--- src/rtl/reg_file_2r1w.sv ---
// General-purpose register file: WIDTH x DEPTH entries, one bit-masked write port and two
// independent registered read ports reporting valid and error (out of range / never written).
module reg_file_2r1w #(
  parameter int               WIDTH     = 8,
  parameter int               DEPTH     = 16,
  parameter int               BYPASS    = 0,
  parameter logic [WIDTH-1:0] RESET_VAL = '0
) (
  input  logic                                clk,
  input  logic                                reset_n,
  input  logic                                clear,
  input  logic                                wr_en,
  input  logic [$clog2(DEPTH)-1:0]            wr_addr,
  input  logic [WIDTH-1:0]                    wr_data,
  input  logic [WIDTH-1:0]                    wr_mask,
  input  logic                                rd0_en,
  input  logic [$clog2(DEPTH)-1:0]            rd0_addr,
  output logic [WIDTH-1:0]                    rd0_data,
  output logic                                rd0_valid,
  output logic                                rd0_err,
  input  logic                                rd1_en,
  input  logic [$clog2(DEPTH)-1:0]            rd1_addr,
  output logic [WIDTH-1:0]                    rd1_data,
  output logic                                rd1_valid,
  output logic                                rd1_err
);

  localparam int            AW      = $clog2(DEPTH);
  localparam logic [AW:0]   DEPTH_W = (AW+1)'(DEPTH);

  function automatic logic [WIDTH-1:0] merge_bits(input logic [WIDTH-1:0] old_val,
                                                  input logic [WIDTH-1:0] new_val,
                                                  input logic [WIDTH-1:0] mask);
    return (old_val & ~mask) | (new_val & mask);
  endfunction

  logic [WIDTH-1:0] mem_reg  [DEPTH];
  logic [WIDTH-1:0] mem_next [DEPTH];
  logic [DEPTH-1:0] written_reg;
  logic [DEPTH-1:0] written_next;
  logic [DEPTH-1:0] wr_hit;
  logic             wr_in_range;
  logic             wr_fire;

  // Clear takes priority, so a write in the same cycle never lands
  assign wr_in_range = {1'b0, wr_addr} < DEPTH_W;
  assign wr_fire     = wr_en && wr_in_range && !clear;

  generate
    for (genvar gi = 0; gi < DEPTH; gi++) begin : g_entry
      localparam logic [AW-1:0] IDX = AW'(gi);
      assign wr_hit[gi]       = wr_fire && (wr_addr == IDX);
      assign mem_next[gi]     = clear      ? RESET_VAL :
                                wr_hit[gi] ? merge_bits(mem_reg[gi], wr_data, wr_mask) :
                                             mem_reg[gi];
      assign written_next[gi] = !clear && (written_reg[gi] || wr_hit[gi]);
    end
  endgenerate

  always_ff @(posedge clk or negedge reset_n) begin
    if (!reset_n) begin
      for (int i = 0; i < DEPTH; i++) mem_reg[i] <= RESET_VAL;
      written_reg <= '0;
    end else begin
      for (int i = 0; i < DEPTH; i++) mem_reg[i] <= mem_next[i];
      written_reg <= written_next;
    end
  end

  logic          rd_en   [2];
  logic [AW-1:0] rd_addr [2];

  assign rd_en[0]   = rd0_en;
  assign rd_en[1]   = rd1_en;
  assign rd_addr[0] = rd0_addr;
  assign rd_addr[1] = rd1_addr;

  generate
    for (genvar gi = 0; gi < 2; gi++) begin : g_rd
      logic [WIDTH-1:0] old_data;
      logic             old_written;
      logic             in_range;
      logic             bypass_hit;
      logic [WIDTH-1:0] data_next;
      logic             err_next;
      logic [WIDTH-1:0] data_reg;
      logic             valid_reg;
      logic             err_reg;

      always_comb begin
        old_data    = '0;
        old_written = 1'b0;
        for (int i = 0; i < DEPTH; i++) begin
          if (rd_addr[gi] == AW'(i)) begin
            old_data    = mem_reg[i];
            old_written = written_reg[i];
          end
        end
      end

      assign in_range   = {1'b0, rd_addr[gi]} < DEPTH_W;
      assign bypass_hit = (BYPASS != 0) && wr_fire && (wr_addr == rd_addr[gi]);

      always_comb begin
        data_next = old_data;
        err_next  = !old_written;
        if (!in_range) begin
          data_next = '0;
          err_next  = 1'b1;
        end else if (bypass_hit) begin
          data_next = merge_bits(old_data, wr_data, wr_mask);
          err_next  = 1'b0;
        end
      end

      // Data and error hold their last values across idle cycles; only valid drops
      always_ff @(posedge clk or negedge reset_n) begin
        if (!reset_n) begin
          data_reg  <= '0;
          valid_reg <= 1'b0;
          err_reg   <= 1'b0;
        end else if (rd_en[gi]) begin
          data_reg  <= data_next;
          valid_reg <= 1'b1;
          err_reg   <= err_next;
        end else begin
          valid_reg <= 1'b0;
        end
      end
    end
  endgenerate

  assign rd0_data  = g_rd[0].data_reg;
  assign rd0_valid = g_rd[0].valid_reg;
  assign rd0_err   = g_rd[0].err_reg;
  assign rd1_data  = g_rd[1].data_reg;
  assign rd1_valid = g_rd[1].valid_reg;
  assign rd1_err   = g_rd[1].err_reg;

endmodule
--- config.mk ---
export PLATFORM = ihp-sg13g2
export DESIGN_NAME = reg_file_2r1w
export DESIGN_NICKNAME = d
export VERILOG_FILES = /design/src/rtl/reg_file_2r1w.sv
export SDC_FILE = /design/constraint.sdc
export NUM_CORES = 1
export LEC_CHECK = 0
export BUFFER_PORTS_ARGS = -buffer_cell sg13g2_buf_2
export CORE_MARGIN = 20
export CORE_UTILIZATION = 55
export DETAILED_ROUTE_END_ITERATION = 12
export PLACE_DENSITY_LB_ADDON = 0.3
export SLEW_MARGIN = 20
export SYNTH_ARGS = -nofsm -noshare
export SYNTH_HDL_FRONTEND = slang
export SYNTH_SLANG_ARGS = --single-unit
--- constraint.sdc ---
create_clock -name clk -period 1.7 [get_ports clk]
set_input_delay 0.255 -clock clk [delete_from_list [all_inputs] [get_ports clk]]
set_output_delay 0.255 -clock clk [all_outputs]
set_load 0.01 [all_outputs]
--- ihp-sg13g2_excerpts/config.mk ---
# From ihp-sg13g2/config.mk (excerpt)
# A value set with ?= is a default, which the design's own settings replace.
export DONT_USE_CELLS += \
sg13g2_lgcp_1 \
sg13g2_sighold \
sg13g2_slgcp_1 \
sg13g2_dfrbp_2
export MIN_ROUTING_LAYER    ?= Metal2
export MAX_ROUTING_LAYER    ?= Metal5
--- ihp-sg13g2_excerpts/tech.lef ---
# From ihp-sg13g2/lef/sg13g2_tech.lef (excerpt)
LAYER Metal2
  TYPE ROUTING ;
  DIRECTION VERTICAL ;
  PITCH 0.48 ;
  WIDTH 0.20 ;
END Metal2
LAYER Metal3
  TYPE ROUTING ;
  DIRECTION HORIZONTAL ;
  PITCH 0.42 ;
  WIDTH 0.20 ;
END Metal3
LAYER Metal4
  TYPE ROUTING ;
  DIRECTION VERTICAL ;
  PITCH 0.48 ;
  WIDTH 0.20 ;
END Metal4
LAYER Metal5
  TYPE ROUTING ;
  DIRECTION HORIZONTAL ;
  PITCH 0.42 ;
  WIDTH 0.20 ;
END Metal5
# From ihp-sg13g2/lef/sg13g2_stdcell.lef (excerpt)
SITE CoreSite
  CLASS CORE ;
  SIZE 0.48 BY 3.78 ;
END CoreSite
--- ihp-sg13g2_excerpts/setRC.tcl ---
# From ihp-sg13g2/setRC.tcl (excerpt)
# Resistance in kohm and capacitance in pF, per um of wire. Final timing uses extracted values instead.
set_layer_rc -layer Metal2 -resistance 2.53519E-03 -capacitance 1.69121E-04
set_layer_rc -layer Metal3 -resistance 1.54329E-03 -capacitance 1.82832E-04
set_layer_rc -layer Metal4 -resistance 6.31424E-04 -capacitance 1.66454E-04
set_layer_rc -layer Metal5 -resistance 6.84051E-04 -capacitance 8.57431E-05
set_wire_rc -signal -resistance 2.07259E-03 -capacitance 1.73072E-04
set_wire_rc -clock -resistance 2.48603E-03 -capacitance 1.44812E-04
--- ihp-sg13g2_excerpts/cells.lib ---
/* Excerpt of the cell library that the flow read, with its values unchanged. It holds, for a
   selection of cell families, the type with the most total area after synthesis of run 1. Some
   cells of the worst setup path after synthesis of run 1 are included. Delay tables are given for
   some arcs of that path. Of an arc's conditions, only those that set its delay on the path are
   kept. Further tables are examples, with their first few index points only. Everything else is
   left out. */
/* ihp-sg13g2/lib/sg13g2_stdcell_typ_1p20V_25C.lib */
library (sg13g2_stdcell_typ_1p20V_25C) {
  delay_model : table_lookup;
  capacitive_load_unit (1,pf);
  leakage_power_unit : "1pW";
  time_unit : "1ns";
  voltage_unit : "1V";
  nom_temperature : 25;
  nom_voltage : 1.2;
  operating_conditions (sg13g2_stdcell_typ_1p20V_25C) {
    process : 1;
    temperature : 25;
    voltage : 1.2;
  }
  power_lut_template (POWER_7x7ds1) {
    variable_1 : input_transition_time;
    variable_2 : total_output_net_capacitance;
  }
  lu_table_template (TIMING_DELAY_7x7ds1) {
    variable_1 : input_net_transition;
    variable_2 : total_output_net_capacitance;
  }
  power_lut_template (passive_POWER_7x1ds1) {
    variable_1 : input_transition_time;
  }
  cell (sg13g2_buf_4) {
    area : 14.5152;
    pin (X) {
      direction : "output";
      function : "A";
      max_capacitance : 1.2;
      timing () {
        related_pin : "A";
        timing_sense : positive_unate;
        timing_type : combinational;
        cell_rise (TIMING_DELAY_7x7ds1) {
          index_1 ("0.0186, 0.0966, 0.174, 0.3294, 0.6408, 1.263, 2.5074");
          index_2 ("0.001, 0.0936, 0.156, 0.2592, 0.432, 0.72, 1.2");
          values ( \
            "0.0708627, 0.146472, 0.190494, 0.262318, 0.382614, 0.582578, 0.915767", \
            "0.112562, 0.189354, 0.233147, 0.305124, 0.425221, 0.625319, 0.958699", \
            "0.142069, 0.221334, 0.264958, 0.336668, 0.456993, 0.657009, 0.989728", \
            "0.186016, 0.270647, 0.313167, 0.384914, 0.504516, 0.704125, 1.03711", \
            "0.250398, 0.343617, 0.387176, 0.458528, 0.576566, 0.774763, 1.10751", \
            "0.343592, 0.452729, 0.497676, 0.567669, 0.685707, 0.882699, 1.21466", \
            "0.476174, 0.609273, 0.659483, 0.731131, 0.84833, 1.04444, 1.3752" \
          );
        }
      }
    }
    pin (A) {
      direction : "input";
      capacitance : 0.00370215;
      rise_capacitance : 0.0038592;
      fall_capacitance : 0.00354511;
    }
  }
  cell (sg13g2_dfrbpq_1) {
    area : 48.9888;
    cell_leakage_power : 510.516;
    pin (Q) {
      direction : "output";
      function : "IQ";
      max_capacitance : 0.3;
    }
    pin (CLK) {
      direction : "input";
      capacitance : 0.00276968;
      rise_capacitance : 0.00296935;
      fall_capacitance : 0.00253673;
      internal_power () {
        rise_power (passive_POWER_7x1ds1) {
          index_1 ("0.0186, 0.0966, 0.174");
          values ( \
            "0.0110468, 0.0106605, 0.0106869" \
          );
        }
      }
    }
    pin (D) {
      direction : "input";
      capacitance : 0.00141962;
      rise_capacitance : 0.00140953;
      fall_capacitance : 0.00142972;
    }
    pin (RESET_B) {
      direction : "input";
      capacitance : 0.00508666;
      rise_capacitance : 0.00509659;
      fall_capacitance : 0.00507838;
    }
    ff (IQ,IQN) {
      clear : "RESET_B'";
      clocked_on : "CLK";
      next_state : "D";
    }
  }
  cell (sg13g2_mux2_1) {
    area : 18.144;
    cell_leakage_power : 246.339;
    pin (X) {
      direction : "output";
      function : "(!S*A0)+(S*A1)";
      max_capacitance : 0.3;
      timing () {
        related_pin : "S";
        timing_sense : negative_unate;
        timing_type : combinational;
        when : "(A0 * !A1)";
        cell_rise (TIMING_DELAY_7x7ds1) {
          index_1 ("0.0186, 0.0966, 0.174, 0.3294, 0.6408, 1.263, 2.5074");
          index_2 ("0.001, 0.0234, 0.039, 0.0648, 0.108, 0.18, 0.3");
          values ( \
            "0.115562, 0.184804, 0.228487, 0.300162, 0.420002, 0.619189, 0.950864", \
            "0.148863, 0.218209, 0.261906, 0.333675, 0.453421, 0.652689, 0.984593", \
            "0.169573, 0.238893, 0.282511, 0.354227, 0.473924, 0.673092, 1.00505", \
            "0.198968, 0.268352, 0.312032, 0.383808, 0.503451, 0.702602, 1.03451", \
            "0.239616, 0.309238, 0.352924, 0.424786, 0.544443, 0.743686, 1.07545", \
            "0.291374, 0.361519, 0.405289, 0.477068, 0.596893, 0.796155, 1.12786", \
            "0.354329, 0.426147, 0.46997, 0.541779, 0.661602, 0.861093, 1.19323" \
          );
        }
      }
      internal_power () {
        related_pin : "S";
        rise_power (POWER_7x7ds1) {
          index_1 ("0.0186, 0.0966");
          index_2 ("0.001, 0.0234");
          values ( \
            "0.00907677, 0.00945737", \
            "0.00898543, 0.00934673" \
          );
        }
      }
    }
    pin (A0) {
      direction : "input";
      capacitance : 0.00278055;
      rise_capacitance : 0.00282301;
      fall_capacitance : 0.00273808;
    }
    pin (A1) {
      direction : "input";
      capacitance : 0.00288461;
      rise_capacitance : 0.0029269;
      fall_capacitance : 0.00284232;
    }
    pin (S) {
      direction : "input";
      capacitance : 0.00505031;
      rise_capacitance : 0.00509659;
      fall_capacitance : 0.00500403;
    }
  }
  cell (sg13g2_nand2_1) {
    area : 7.2576;
    cell_leakage_power : 81.2456;
    pin (Y) {
      direction : "output";
      function : "!(A*B)";
      max_capacitance : 0.3;
    }
    pin (A) {
      direction : "input";
      capacitance : 0.00288593;
      rise_capacitance : 0.00292764;
      fall_capacitance : 0.00284422;
    }
    pin (B) {
      direction : "input";
      capacitance : 0.00297812;
      rise_capacitance : 0.00309603;
      fall_capacitance : 0.0028602;
    }
  }
  cell (sg13g2_nor3_2) {
    area : 16.3296;
    pin (Y) {
      direction : "output";
      function : "!(A+B+C)";
      max_capacitance : 0.6;
      timing () {
        related_pin : "B";
        timing_sense : negative_unate;
        timing_type : combinational;
        cell_rise (TIMING_DELAY_7x7ds1) {
          index_1 ("0.0186, 0.0966, 0.174, 0.3294, 0.6408, 1.263, 2.5074");
          index_2 ("0.001, 0.0468, 0.078, 0.1296, 0.216, 0.36, 0.6");
          values ( \
            "0.0646975, 0.269395, 0.406645, 0.633352, 1.01275, 1.64505, 2.69874", \
            "0.0892436, 0.298488, 0.43628, 0.663492, 1.04352, 1.67575, 2.72967", \
            "0.103805, 0.324675, 0.46273, 0.689967, 1.07028, 1.70316, 2.75697", \
            "0.121817, 0.374676, 0.516109, 0.744561, 1.12484, 1.75806, 2.81241", \
            "0.144463, 0.459076, 0.61494, 0.853322, 1.23753, 1.87139, 2.92623", \
            "0.178861, 0.584793, 0.771326, 1.04058, 1.44919, 2.09473, 3.1501", \
            "0.233236, 0.762208, 1.00207, 1.33103, 1.8054, 2.50736, 3.5984" \
          );
        }
      }
    }
    pin (A) {
      direction : "input";
      capacitance : 0.00575969;
      rise_capacitance : 0.00569391;
      fall_capacitance : 0.00582547;
    }
    pin (B) {
      direction : "input";
      capacitance : 0.0057518;
      rise_capacitance : 0.00575015;
      fall_capacitance : 0.00575344;
    }
    pin (C) {
      direction : "input";
      capacitance : 0.00557185;
      rise_capacitance : 0.00574315;
      fall_capacitance : 0.00540054;
    }
  }
}
Word level (Yosys, flattened, before mapping)
Cells that the tools add are included.
{ "classes": {"reduce_logical": 71, "n_addsub": 0, "eq_ne": 45, "div": 0, "n_mul": 0, "mux": 98, "shift": 0, "order_cmp": 0, "n_bitwise": 34} }
{ "op_table": {"columns": ["operator", "count"], "rows": [
  ["8-bit two-way mux", 64],
  ["8-bit AND", 17],
  ["8-bit OR", 16],
  ["4-bit == test (second input constant)", 24],
  ["4-bit by 3-bit == test with 1-bit output (second input constant)", 12],
  ["1-bit two-way mux", 34],
  ["1-bit logical AND", 33],
  ["2-bit nonzero test", 16],
  ["4-bit by 2-bit == test with 1-bit output (second input constant)", 6],
  ["1-bit logical OR", 16],
  ["4-bit by 1-bit == test with 1-bit output (second input constant)", 3],
  ["4-bit logical NOT", 3],
  ["8-bit NOT", 1],
  ["1-bit logical NOT", 3]
]} }
{ "word_totals": {"reg_bits": 164, "rom_bits": 0, "input_bits": 34, "ramBits": 0, "word_cells": 271, "latchBits": 0, "memories": 0} }

Depth between registers and ports, before layout
Gate-level depths: netlist of run 1.
{ "depth": {"ltp_word": 18, "mapped_depth": 8, "ltp_nobuf": 5} }

Worst setup path after synthesis of run 1
No wires, ideal clock.
{ "synth_timing": {"path_type": "input port to flip-flop", "start": "input port wr_addr[0]", "end": "register mem_reg[6] (netlist bit)", "required_ns": 1.576, "stages": 7, "arrival_time_ns": 1.051, "path_slack_ns": 0.525, "setup_time_ns": 0.124, "path_cell_list": "buf_4 -> nand3b_1 -> buf_4 -> nor3_2 -> nand2_1 -> mux2_1 -> nor2b_1"} }
{ "synth_via": {"elab_chain_len": 3} }
{ "synth_rtl": {"columns": ["element", "line_no", "rtl"], "rows": [
  ["from (decl)", "13", "input logic [$clog2(DEPTH)-1:0] wr_addr,"],
  ["4-bit == test", "52", "assign wr_hit[gi] = wr_fire && (wr_addr == IDX);"],
  ["1-bit logical AND", "52", null],
  ["2-bit nonzero test (no line)", null, null],
  ["to (decl)", "37", "logic [WIDTH-1:0] mem_reg [DEPTH];"]
]} }
Every way passes these cells.
A chain may end at the register's enable or synchronous reset.

Worst setup path in the final report of run 1
{ "layout_timing": {"start": "input port rd1_addr[3]", "end": "register g_rd[1].data_reg[4], in the netlist rd1_data[4]"} }
{ "layout_via": {"elab_chain_len": 17, "word_cells_on_any_way": 32, "cone_classes": "eq/ne (15); mux (16); reduce/logical (1)"} }
{ "layout_rtl": {"columns": ["element", "line_no", "rtl"], "rows": [
  ["from (decl)", "22", "input logic [$clog2(DEPTH)-1:0] rd1_addr,"],
  ["4-bit logical NOT", "94", "if (rd_addr[gi] == AW'(i)) begin"],
  ["8-bit two-way mux (15 in series)", "94", null],
  ["8-bit two-way mux *", "94", null],
  ["to (signal assigned)", "123", "data_reg <= data_next;"],
  ["to (decl)", "86", "logic [WIDTH-1:0] data_reg;"]
]} }
Mark *: on every way between the ends. The rest lies on a longest branch, timed or not.

Cells and area after synthesis of run 1, for the excerpt's cell types
{ "synth_cells_by_type": {"columns": ["lib_cell", "count", "area_um2"], "rows": [
  ["dfrbpq_1", 164, 8034.2],
  ["mux2_1", 146, 2649.0],
  ["nand2_1", 194, 1408.0],
  ["nor3_2", 8, 130.6],
  ["buf_4", 5, 72.6],
  ["types not in the excerpt (25)", 705, 6497.0],
  ["total", 1222, 18791.3]
]} }

Cell delays on the worst setup path before layout of run 1
No wires, ideal clock.
{ "synth_path_start": {"path_type": "input port to flip-flop", "input_arrival_ns": 0.2550} }
{ "synth_path_arcs": {"columns": ["lib_cell", "arc", "edges", "input_transition_ns", "fanout", "load_pF", "cell_delay_ns", "t_out_ns"], "rows": [
  ["buf_4", "A->X", "rise->rise", 0.0000, 9, 0.0322, 0.0863, 0.3413],
  ["nand3b_1", "C->Y", "rise->fall", 0.0482, 1, 0.0036, 0.0854, 0.4267],
  ["buf_4", "A->X", "fall->fall", 0.0587, 8, 0.0453, 0.1126, 0.5394],
  ["nor3_2", "B->Y", "fall->rise", 0.0495, 9, 0.0270, 0.1918, 0.7312],
  ["nand2_1", "B->Y", "rise->fall", 0.2109, 1, 0.0050, 0.1016, 0.8328],
  ["mux2_1", "S->X", "fall->rise", 0.0636, 1, 0.0023, 0.1388, 0.9716],
  ["nor2b_1", "B_N->Y", "rise->rise", 0.0304, 1, 0.0014, 0.0794, 1.0510]
]} }
{ "synth_path_end": {"arrival_time_ns": 1.0510, "required_ns": 1.5756, "path_slack_ns": 0.5246} }

==> reports/metrics.cfg, run 1 <==
[setup_path]
start_kind = input port
reg2regPathDepth = 5
path_delay_family = buffers and inverters
timing.rr.start = mem_reg[116]$_DFFE_PN0P_
worstPathBufferInverterCount = 3
cp-end-kind = register
crit_path_max_fanout = 8
crit_start = rd1_addr[3]
critical_path.max_stage_delay_ns = 0.22
crit_path_frequent_cell = sg13g2_buf_1
timing.critical_path.cells = buf_2 -> buf_1 -> buf_1 -> mux2_1 -> nand3_1 -> nand4_1 -> a221oi_1 -> a21oi_1
crit_end = rd1_data[4]$_DFFE_PN0P_
cpMaxStageDelayCell = sg13g2_buf_1
setup.reg_to_reg.worst_slack_ns = 0.70
critical_path_stages = 8
cp_data_arrival_time_ns = 1.41
reg2reg_to = rd0_data[4]$_DFFE_PN0P_
path_class = input port to register
critPathRequiredTime_ns = 1.95

[routing]
vias = 10052
detailroute.wirelength.metal3_um = 23400
route.final.wire_length_um = 50000
detail_route.drc_violations = 0
detail_route.wirelength.metal2_um = 22000
drt_first_pass_iters = 5
metal4WireLength_um = 4270
drt-wirelength-per-cell_um = 35.5
detailedRoute.firstIterationViolations = 885
vias_per_cell = 7.14
route.antenna.remaining_nets = 0

[clock_network]
post-cts-setup-buffers = 0
clk_path_buf_depth = 3
clock_latency_ns = 0.38
cts_tree = built
htree_levels = 5
clock-sinks = 164
cts_made_buffers = 49
clk_root_buffer_cell = sg13g2_buf_8
clkTransAtPathRegs_ns = 0.03

[global_route]
first_global_vias = 9831
grt_overflow = 0
number_of_antenna_violations_at_the_first_check_in_global_routing = 0
grtUsageTotal = 0.130
grt_max_degree = 17
first_pass_grt_wire_length_um = 74700

[sta]
slew_violations = 0
fanout_violations = 1
slew-limit-headroom = 0.828
setup_total_negative_slack_ns = 0
period_needed_ns = 1.16
hold_viol = 0
fmax_mhz = 863
final.period_utilization = 0.682
timing_worst_slew_pin_value_ns = 0.431
setup_viol = 0
timing.clock.skew_ns = 0.0140
rsz_0062_raised_after_global_routing = false
post_layout_worst_setup_margin_ns = 0.541

[finish]
design.final.nets = 1439
postLayoutCoreUtil = 0.639
post_route_cells_drive_above_1_share = 0.101
number_of_flip_flops_in_the_largest_register = 128
num_antenna_cells = 0
syn_to_final_growth_pct = 13.8
final_design_area_no_fill_um2 = 21400

[power]
total_power_consumption_w = 0.0101
power-per-cell-area_nw_per_um2 = 472
switching_power_w = 0.00179
irDropWorstVdd_mv = 10.5
power_frac_seq = 0.527
cell_internal_pwr_w = 0.00831
share_comb_of_total_power = 0.065
switching_share = 0.177
share_clk_of_total_power = 0.408
cellLeakagePower_nw = 879

[run]
max_cap_violation_count = 0

[logic_synthesis]
synth_comb_area_leader = simple AND/OR/NAND/NOR gates
synth-simple-area-share = 0.275
yosys-mux-area-fraction = 0.145
syn-cell-area_um2 = 18800
ys_seq_area_frac = 0.428
synth_cell_types = 30
synth_fp_nets = 1256
average_cell_area_after_synthesis_um2 = 15.4
synth_xor_xnor_area_share = 0
compound_gate_fraction_of_synth_area = 0.0924
ys.warnings.count = 1
synthCells = 1222
synth-seq-cells = 164

[floorplanning]
die_h_um = 225
floorplan.io_pins = 54
num_tap_cells = 0
die_width_um = 225
rows = 48
design.core.area_um2 = 33400
floorplan.initialDensity = 0.562
design.die.area_um2 = 50600

[placed_design]
dp_slack_ns = 0.156
gpl.final_weighted_congestion = 0.588
post-dp-hpwl_um = 39000
port_buffers = 53
dpl-instance-area_um2 = 19800

[min_path]
hold_path_depth = 3
hold_path.class = input port to register

[run_status]
outcome = finished, violations left
violations_in_the_final_reports = fanout limit

[routing by layer]
layer / vias to the layer above / global-route usage / part of all wire
Metal3: 619 / 0.218 / 0.47
Metal1: 4722 / - / -
Metal5: - / 0.00123 / 0.0066
Metal4: 33 / 0.00492 / 0.085
Metal2: 4678 / 0.307 / 0.44
[per-stage QoR]
step	hold WS, ns	std cells
after floorplan	0.284	1222
after CTS	0.0719	1407
after global routing	0.0419	1407
after detailed placement	0.282	1353
final	0.0871	1407
after global placement	0.282	1353
[worst min path at each step]
stage                                  start                        to
finish                            wr_data[4]   mem_reg[12]$_DFFE_PN0P_
global route                      wr_data[1]   mem_reg[17]$_DFFE_PN0P_
CTS                               wr_data[7]   mem_reg[63]$_DFFE_PN0P_
detailed placement   rd1_data[6]$_DFFE_PN0P_   rd1_data[6]$_DFFE_PN0P_
global placement     rd1_data[6]$_DFFE_PN0P_   rd1_data[6]$_DFFE_PN0P_
floorplan           written_reg[6]$_DFF_PN0_  written_reg[6]$_DFF_PN0_
[synth_stat cells (all sizes together)]
| library cell | count | share of area |
|---|---|---|
| mux4 | 2 | 0.0041 |
| buf | 124 | 0.054 |
| nand2 | 194 | 0.075 |
| and3 | 4 | 0.0027 |
| a21o | 7 | 0.0047 |
| nand3b | 9 | 0.0061 |
| a22oi | 59 | 0.034 |
| nor2 | 29 | 0.011 |
| dfrbpq | 164 | 0.43 |
| nand4 | 12 | 0.0070 |
| nand2b | 37 | 0.018 |
| and4 | 1 | 0.00077 |
| nor3 | 19 | 0.012 |
| o21ai | 25 | 0.012 |
| a21oi | 70 | 0.034 |
| nor2b | 120 | 0.058 |
| nand3 | 125 | 0.060 |
| or2 | 6 | 0.0029 |
| mux2 | 146 | 0.14 |
| inv | 23 | 0.0068 |
| a221oi | 10 | 0.0077 |
| and2 | 19 | 0.0092 |
| nor4 | 17 | 0.011 |
[layout make-up]
class / count / area [µm²]
clock inverter: 4 / 21.8
clock buffer: 49 / 1500
inverter: 23 / 127
fill: 1680 / 12100
timing repair buffer: 256 / 2070
multi-input combinational: 911 / 9620
sequential: 164 / 8030
[cell usage in the layout (no fill, tap or decap), types with 2 or more instances in the layout]
cell / count
sg13g2_nand2_1: 194
sg13g2_buf_1: 175
sg13g2_dfrbpq_1: 164
sg13g2_mux2_1: 146
sg13g2_nand3_1: 125
sg13g2_nor2b_1: 119
sg13g2_buf_2: 76
sg13g2_a21oi_1: 70
sg13g2_a22oi_1: 59
sg13g2_nand2b_1: 37
sg13g2_buf_8: 37
sg13g2_nor2_1: 28
sg13g2_inv_1: 26
sg13g2_o21ai_1: 25
sg13g2_and2_1: 19
sg13g2_buf_16: 16
sg13g2_nor4_1: 15
sg13g2_nand4_1: 12
sg13g2_nor3_1: 11
sg13g2_a221oi_1: 10
sg13g2_nand3b_1: 9
sg13g2_nor3_2: 8
sg13g2_a21o_1: 7
sg13g2_or2_1: 6
sg13g2_and3_1: 4
sg13g2_nor4_2: 2
sg13g2_mux4_1: 2
[timing repair]
item / CTS / global route
endpoints found under the hold margin: 1 / 0
hold buffers: 1 / 0
resized for setup: 0 / 0
[worst min-delay path: stages]
cell and delay, ns:
sg13g2_buf_2 0.08, sg13g2_nand3_1 0.04, sg13g2_a21oi_1 0.05
[power groups by stage]
| stage | clock (W) | combinational, W | sequential (W) |
|---|---|---|---|
| after global routing | 0.00430 | 0.000702 | 0.00532 |
| after floorplan | 0 | 0.000354 | 0.00536 |
| after global placement | 0 | 0.000630 | 0.00536 |
| final | 0.00412 | 0.000657 | 0.00532 |
| after CTS | 0.00411 | 0.000641 | 0.00532 |
| after detailed placement | 0 | 0.000635 | 0.00536 |
[kinds of logic after synthesis]
kind of cell | Yosys count
AO/OA/AOI/OAI | 171
multiplexers | 148
buffers and inverters | 147
AND/OR/NAND/NOR | 592
flip-flops | 164
Power figures use the tool's default switching activity.
==> run 2, diff against run 1 <==
==> constraint.sdc (replaced) <==
create_clock -name clk -period 0.9 [get_ports clk]
set_input_delay 0.135 -clock clk [delete_from_list [all_inputs] [get_ports clk]]
set_output_delay 0.135 -clock clk [all_outputs]
set_load 0.01 [all_outputs]
==> run 2 against run 1 <==
The run ends with fanout limit, setup timing unresolved. Combinational power increased to 2.6 times the previous value. Clock skew decreased by 0.0080 ns. Setup slack got worse by 0.63 ns. Total power increased by 93%. Sequential share of layout area decreased by 4.7 points. Utilization increased by 9.4 points. Worst hold slack got worse by 0.040 ns. Clock power increased by 88%. Sequential cell count unchanged. Critical endpoint unchanged.
==> reports/metrics.cfg, run 2 (same netlist as run 1, synthesis figures left out) <==
[run_status]
outcome = finished, violations left
violations_in_the_final_reports = fanout limit, setup timing

[clock_network]
clk_path_buf_depth = 3
cts_tree = built
htree_levels = 5
clock-sinks = 164
clock_latency_ns = 0.38
clk_root_buffer_cell = sg13g2_buf_8
cts_made_buffers = 49
clkTransAtPathRegs_ns = 0.03

[floorplanning]
design.die.area_um2 = 50600
floorplan.initialDensity = 0.562
die_width_um = 225
rows = 48
num_tap_cells = 0
die_h_um = 225
design.core.area_um2 = 33400
floorplan.io_pins = 54

[setup_path]
timing.critical_path.cells = mux2_1 -> a22oi_1 -> nand4_1 -> a221oi_1 -> buf_2 -> a21oi_2
crit_start = mem_reg[124]$_DFFE_PN0P_
cp-end-kind = register
cp_data_arrival_time_ns = 1.24
cpMaxStageDelayCell = sg13g2_dfrbpq_2
timing.rr.start = mem_reg[124]$_DFFE_PN0P_
critPathRequiredTime_ns = 1.15
worstPathBufferInverterCount = 1
crit_path_max_fanout = 2
start_kind = register
path_delay_family = compound AO/OA/AOI/OAI gates
critical_path.max_stage_delay_ns = 0.19
path_class = register to register

[sta]
rsz_0062_raised_after_global_routing = true
hold_viol = 0
timing_worst_slew_pin_value_ns = 0.344
final.period_utilization = 1.10
slew-limit-headroom = 0.863
fanout_violations = 1
period_needed_ns = 0.989
fmax_mhz = 1010
setup_viol = 2
slew_violations = 0
timing.clock.skew_ns = 0.00608
post_layout_worst_setup_margin_ns = -0.0893

[placed_design]
dp_slack_ns = -0.400
gpl.final_weighted_congestion = 0.614
port_buffers = 53
post-dp-hpwl_um = 42200
dpl-instance-area_um2 = 22600

[finish]
number_of_flip_flops_in_the_largest_register = 128
layout_commonest_cell = sg13g2_buf_1
final_design_area_no_fill_um2 = 24500
num_antenna_cells = 0
most-common-layout-cells = 246 x sg13g2_buf_1, 173 x sg13g2_nand2_1, 154 x sg13g2_dfrbpq_1
post_route_cells_drive_above_1_share = 0.196
design.final.nets = 1653
syn_to_final_growth_pct = 30.4

[routing]
detail_route.drc_violations = 0
vias_per_cell = 6.88
vias = 11145
detailedRoute.firstIterationViolations = 1094
route.final.wire_length_um = 54700
route.antenna.remaining_nets = 0
drt-wirelength-per-cell_um = 33.8
drt_first_pass_iters = 5

[min_path]
hold_path.class = input port to register
min_from = wr_mask[1]

[global_route]
grt_overflow = 0
grtUsageTotal = 0.142
first_pass_grt_wire_length_um = 81200
first_global_vias = 10690
number_of_antenna_violations_at_the_first_check_in_global_routing = 0
grt_max_degree = 17

[power]
irDropWorstVdd_mv = 44.8
power-per-cell-area_nw_per_um2 = 796
cellLeakagePower_nw = 760

[run]
max_cap_violation_count = 0

run 2: per-layer routing:
| layer | vias up | routed length (µm) | global-route usage |
|---|---|---|---|
| Metal5 | - | 413 | 0.00204 |
| Metal4 | 45 | 5240 | 0.0119 |
| Metal3 | 800 | 25000 | 0.231 |
| Metal2 | 5139 | 24100 | 0.334 |
| Metal1 | 5161 | - | - |
run 2: timing repair:
| action | 4_1_cts | 5_1_grt |
|---|---|---|
| pin swaps | 2 | 16 |
| setup endpoints to repair | 6 | 20 |
| hold endpoints to repair | 27 | 0 |
| resized for setup | 4 | 23 |
| setup buffers | 0 | 6 |
| hold buffers | 14 | 0 |
run 2: power by group:
group          total [W]  internal [W]  switching, W
registers         0.0101       0.00999     0.0000574
logic            0.00169      0.000748      0.000937
clock network    0.00776       0.00528       0.00248
total             0.0195        0.0160       0.00348
run 2: worst register-to-register path, delay by kind of cell, from the launching register on:
family	cells	stage delay, ns
simple gates	1	0.11
compound gates	3	0.31
buf+inv	1	0.14
flops	1	0.19
mux	1	0.12
run 2: path summary, 6_finish.rpt:
kind	slack, ns	cells after the start	end
max	-0.09	6	rd1_data[4]$_DFFE_PN0P_
min	0.05	3	mem_reg[25]$_DFFE_PN0P_
max reg2reg	-0.09	6	rd1_data[4]$_DFFE_PN0P_
min reg2reg	0.29	2	rd0_err$_DFFE_PN0P_
max in group asynchronous	0.27	4	mem_reg[83]$_DFFE_PN0P_
min in group asynchronous	0.09	1	mem_reg[12]$_DFFE_PN0P_
run 2: per-stage QoR:
stage / instances / hold slack (ns) / power, W / utilization / setup TNS, ns
4_1_cts: 1615 / 0.0295 / 0.0194 / 0.728 / -0.0490
3_5_place_dp: 1548 / 0.261 / 0.0117 / 0.674 / -40.30
3_3_place_gp: 1542 / 0.257 / 0.0117 / 0.673 / -32.32
2_1_floorplan: 1222 / 0.167 / 0.0109 / - / -6.19
5_1_grt: 1621 / 0.0308 / 0.0199 / 0.733 / -0.190
6_report: 1621 / 0.0471 / 0.0195 / 0.733 / -0.125
run 2: layout make-up:
| type | count | area, µm² |
|---|---|---|
| Clock buffer | 49 | 1500 |
| Clock inverter | 4 | 21.8 |
| Fill cell | 1442 | 8930 |
| Inverter | 23 | 138 |
| Multi-Input combinational cell | 911 | 9810 |
| Sequential cell | 164 | 8050 |
| Timing Repair Buffer | 470 | 4980 |
==> run 3, diff against run 2 <==
--- a/config.mk
+++ b/config.mk
@@ -8,6 +8,7 @@
 export BUFFER_PORTS_ARGS = -buffer_cell sg13g2_buf_2
 export CORE_MARGIN = 20
 export CORE_UTILIZATION = 55
+export CTS_BUF_LIST = sg13g2_buf_4 sg13g2_buf_8
 export DETAILED_ROUTE_END_ITERATION = 12
 export PLACE_DENSITY_LB_ADDON = 0.3
 export SLEW_MARGIN = 20
==> run 3 against run 2 <==
The flow still finishes with violations (fanout limit, setup timing). Worst hold slack gained 0.0016 ns. Largest power group unchanged. Sequential power about the same. First-iteration DRC count down 19%. Highest routed layer unchanged. Sequential cell count stayed put. Register-to-register slack improved by 0.02 ns. Critical path depth is the same. Total power is 7.8% lower. Fmax up 2.4%. Final cell count shrank 0.68%. Clock power decreased by 19%. Final area is 1.9% lower. Routed wire length shrank 1.7%.
==> reports/metrics.cfg, run 3 (same netlist as run 1, synthesis figures left out) <==
[power]
power-per-cell-area_nw_per_um2 = 748
cellLeakagePower_nw = 768
irDropWorstVdd_mv = 22.9

[floorplanning]
floorplan.io_pins = 54
design.die.area_um2 = 50600
num_tap_cells = 0
floorplan.initialDensity = 0.562
die_width_um = 225
rows = 48
die_h_um = 225
design.core.area_um2 = 33400

[routing]
vias_per_cell = 6.80
drt_first_pass_iters = 5
drt-wirelength-per-cell_um = 33.4
vias = 10946
detail_route.drc_violations = 0
route.antenna.remaining_nets = 0
route.final.wire_length_um = 53800
detailedRoute.firstIterationViolations = 888

[placed_design]
post-dp-hpwl_um = 42200
dpl-instance-area_um2 = 22600
gpl.final_weighted_congestion = 0.614
numPlacedInstances = 1548
port_buffers = 53
dp_slack_ns = -0.400

[setup_path]
start_kind = register
path_class = register to register
critPathRequiredTime_ns = 1.09
cp_data_arrival_time_ns = 1.16
cp-end-kind = register
crit_path_max_fanout = 2

[global_route]
first_pass_grt_wire_length_um = 79900
first_global_vias = 10597
use_metal2 = 0.320
global_route.usage.metal4 = 0.0125
grt_overflow = 0
grt_max_degree = 17
number_of_antenna_violations_at_the_first_check_in_global_routing = 0
grt_util_metal3 = 0.234
grtUsageTotal = 0.139
global_route.peak_usage_layer = Metal2

[sta]
post_layout_worst_setup_margin_ns = -0.0664
fanout_violations = 1
slew-limit-headroom = 0.872
rsz_0062_raised_after_global_routing = true
timing.clock.skew_ns = 0.00859
fmax_mhz = 1030
setup_viol = 4
slew_violations = 0
timing_worst_slew_pin_value_ns = 0.320
final.period_utilization = 1.07
setup_total_negative_slack_ns = -0.139
hold_viol = 0
period_needed_ns = 0.966

[finish]
final_design_area_no_fill_um2 = 24000
design.final.nets = 1642
num_antenna_cells = 0
layout_commonest_cell = sg13g2_buf_1
post_layout_nonfiller_instances = 1610
syn_to_final_growth_pct = 27.9
number_of_flip_flops_in_the_largest_register = 128
most-common-layout-cells = 242 x sg13g2_buf_1, 173 x sg13g2_nand2_1, 155 x sg13g2_dfrbpq_1
post_route_cells_drive_above_1_share = 0.205
postLayoutCoreUtil = 0.719

[min_path]
hold_path.class = input port to register

[clock_network]
clock-sinks = 164
clock_latency_ns = 0.32
cts_made_buffers = 49
clkTransAtPathRegs_ns = 0.03
htree_levels = 5
clk_root_buffer_cell = sg13g2_buf_8
clk_path_buf_depth = 3
cts_tree = built

[run]
max_cap_violation_count = 0

[run_status]
violations_in_the_final_reports = fanout limit, setup timing
outcome = finished, violations left

run 3: cell count changes in the layout (fill, tap and decap cells not counted), moves of 2 or more:
cell,change
sg13g2_buf_1,-4
sg13g2_buf_16,-16
sg13g2_buf_2,+4
sg13g2_buf_8,+16
sg13g2_dlygate4sd3_1,-12
sg13g2_nor2b_1,-2
sg13g2_nor2b_2,+2
sg13g2_nor4_1,-3
sg13g2_nor4_2,+3
run 3: final timing paths:
| check | from | to | slack, ns | depth (start not counted) |
|---|---|---|---|---|
| min reg2reg | rd0_err$_DFFE_PN0P_ | rd0_err$_DFFE_PN0P_ | 0.29 | 2 |
| min in group asynchronous | reset_n | mem_reg[12]$_DFFE_PN0P_ | 0.14 | 1 |
| min | wr_data[6] | mem_reg[54]$_DFFE_PN0P_ | 0.05 | 3 |
| max | mem_reg[124]$_DFFE_PN0P_ | rd1_data[4]$_DFFE_PN0P_ | -0.07 | 6 |
| max reg2reg | mem_reg[124]$_DFFE_PN0P_ | rd1_data[4]$_DFFE_PN0P_ | -0.07 | 6 |
| max in group asynchronous | reset_n | mem_reg[83]$_DFFE_PN0P_ | 0.18 | 4 |
run 3: power breakdown:
part	switching, W	internal (W)
Clock	0.00228	0.00400
Sequential	0.0000571	0.00999
Combinational	0.000933	0.000725
Total	0.00327	0.0147
run 3: cell type report:
type	instances	area, µm²
Multi-Input combinational cell	911	9860
Clock inverter	4	21.8
Clock buffer	49	1160
Inverter	23	140
Timing Repair Buffer	459	4810
Fill cell	1514	9410
Sequential cell	164	8050
run 3: per-stage QoR:
stage | hold slack (ns) | total power [W]
final | 0.0486 | 0.0180
after floorplan | 0.167 | 0.0109
after global placement | 0.257 | 0.0117
after CTS | 0.0104 | 0.0179
after detailed placement | 0.261 | 0.0117
after global routing | 0.0111 | 0.0184
run 3: timing repair:
| action | 4_1_cts | 5_1_grt |
|---|---|---|
| endpoints found under the setup margin | 7 | 69 |
| gates resized for setup | 6 | 33 |
| hold buffers | 2 | 0 |
| setup buffers | 0 | 7 |
| hold endpoints to repair | 2 | 0 |
| pin swaps | 5 | 11 |
run 3: critical path, stage by stage, from the launching register on:
cell and delay [ns]:
sg13g2_dfrbpq_2 0.18, sg13g2_mux2_1 0.12, sg13g2_a22oi_1 0.09, sg13g2_nand4_1 0.10, sg13g2_a221oi_1 0.18, sg13g2_buf_2 0.14, sg13g2_a21oi_2 0.03
run 3: per-layer routing:
layer,vias to the layer above,wire length (µm)
Metal5,-,234
Metal3,737,25000
Metal2,5048,23400
Metal4,26,5150
Metal1,5135,-
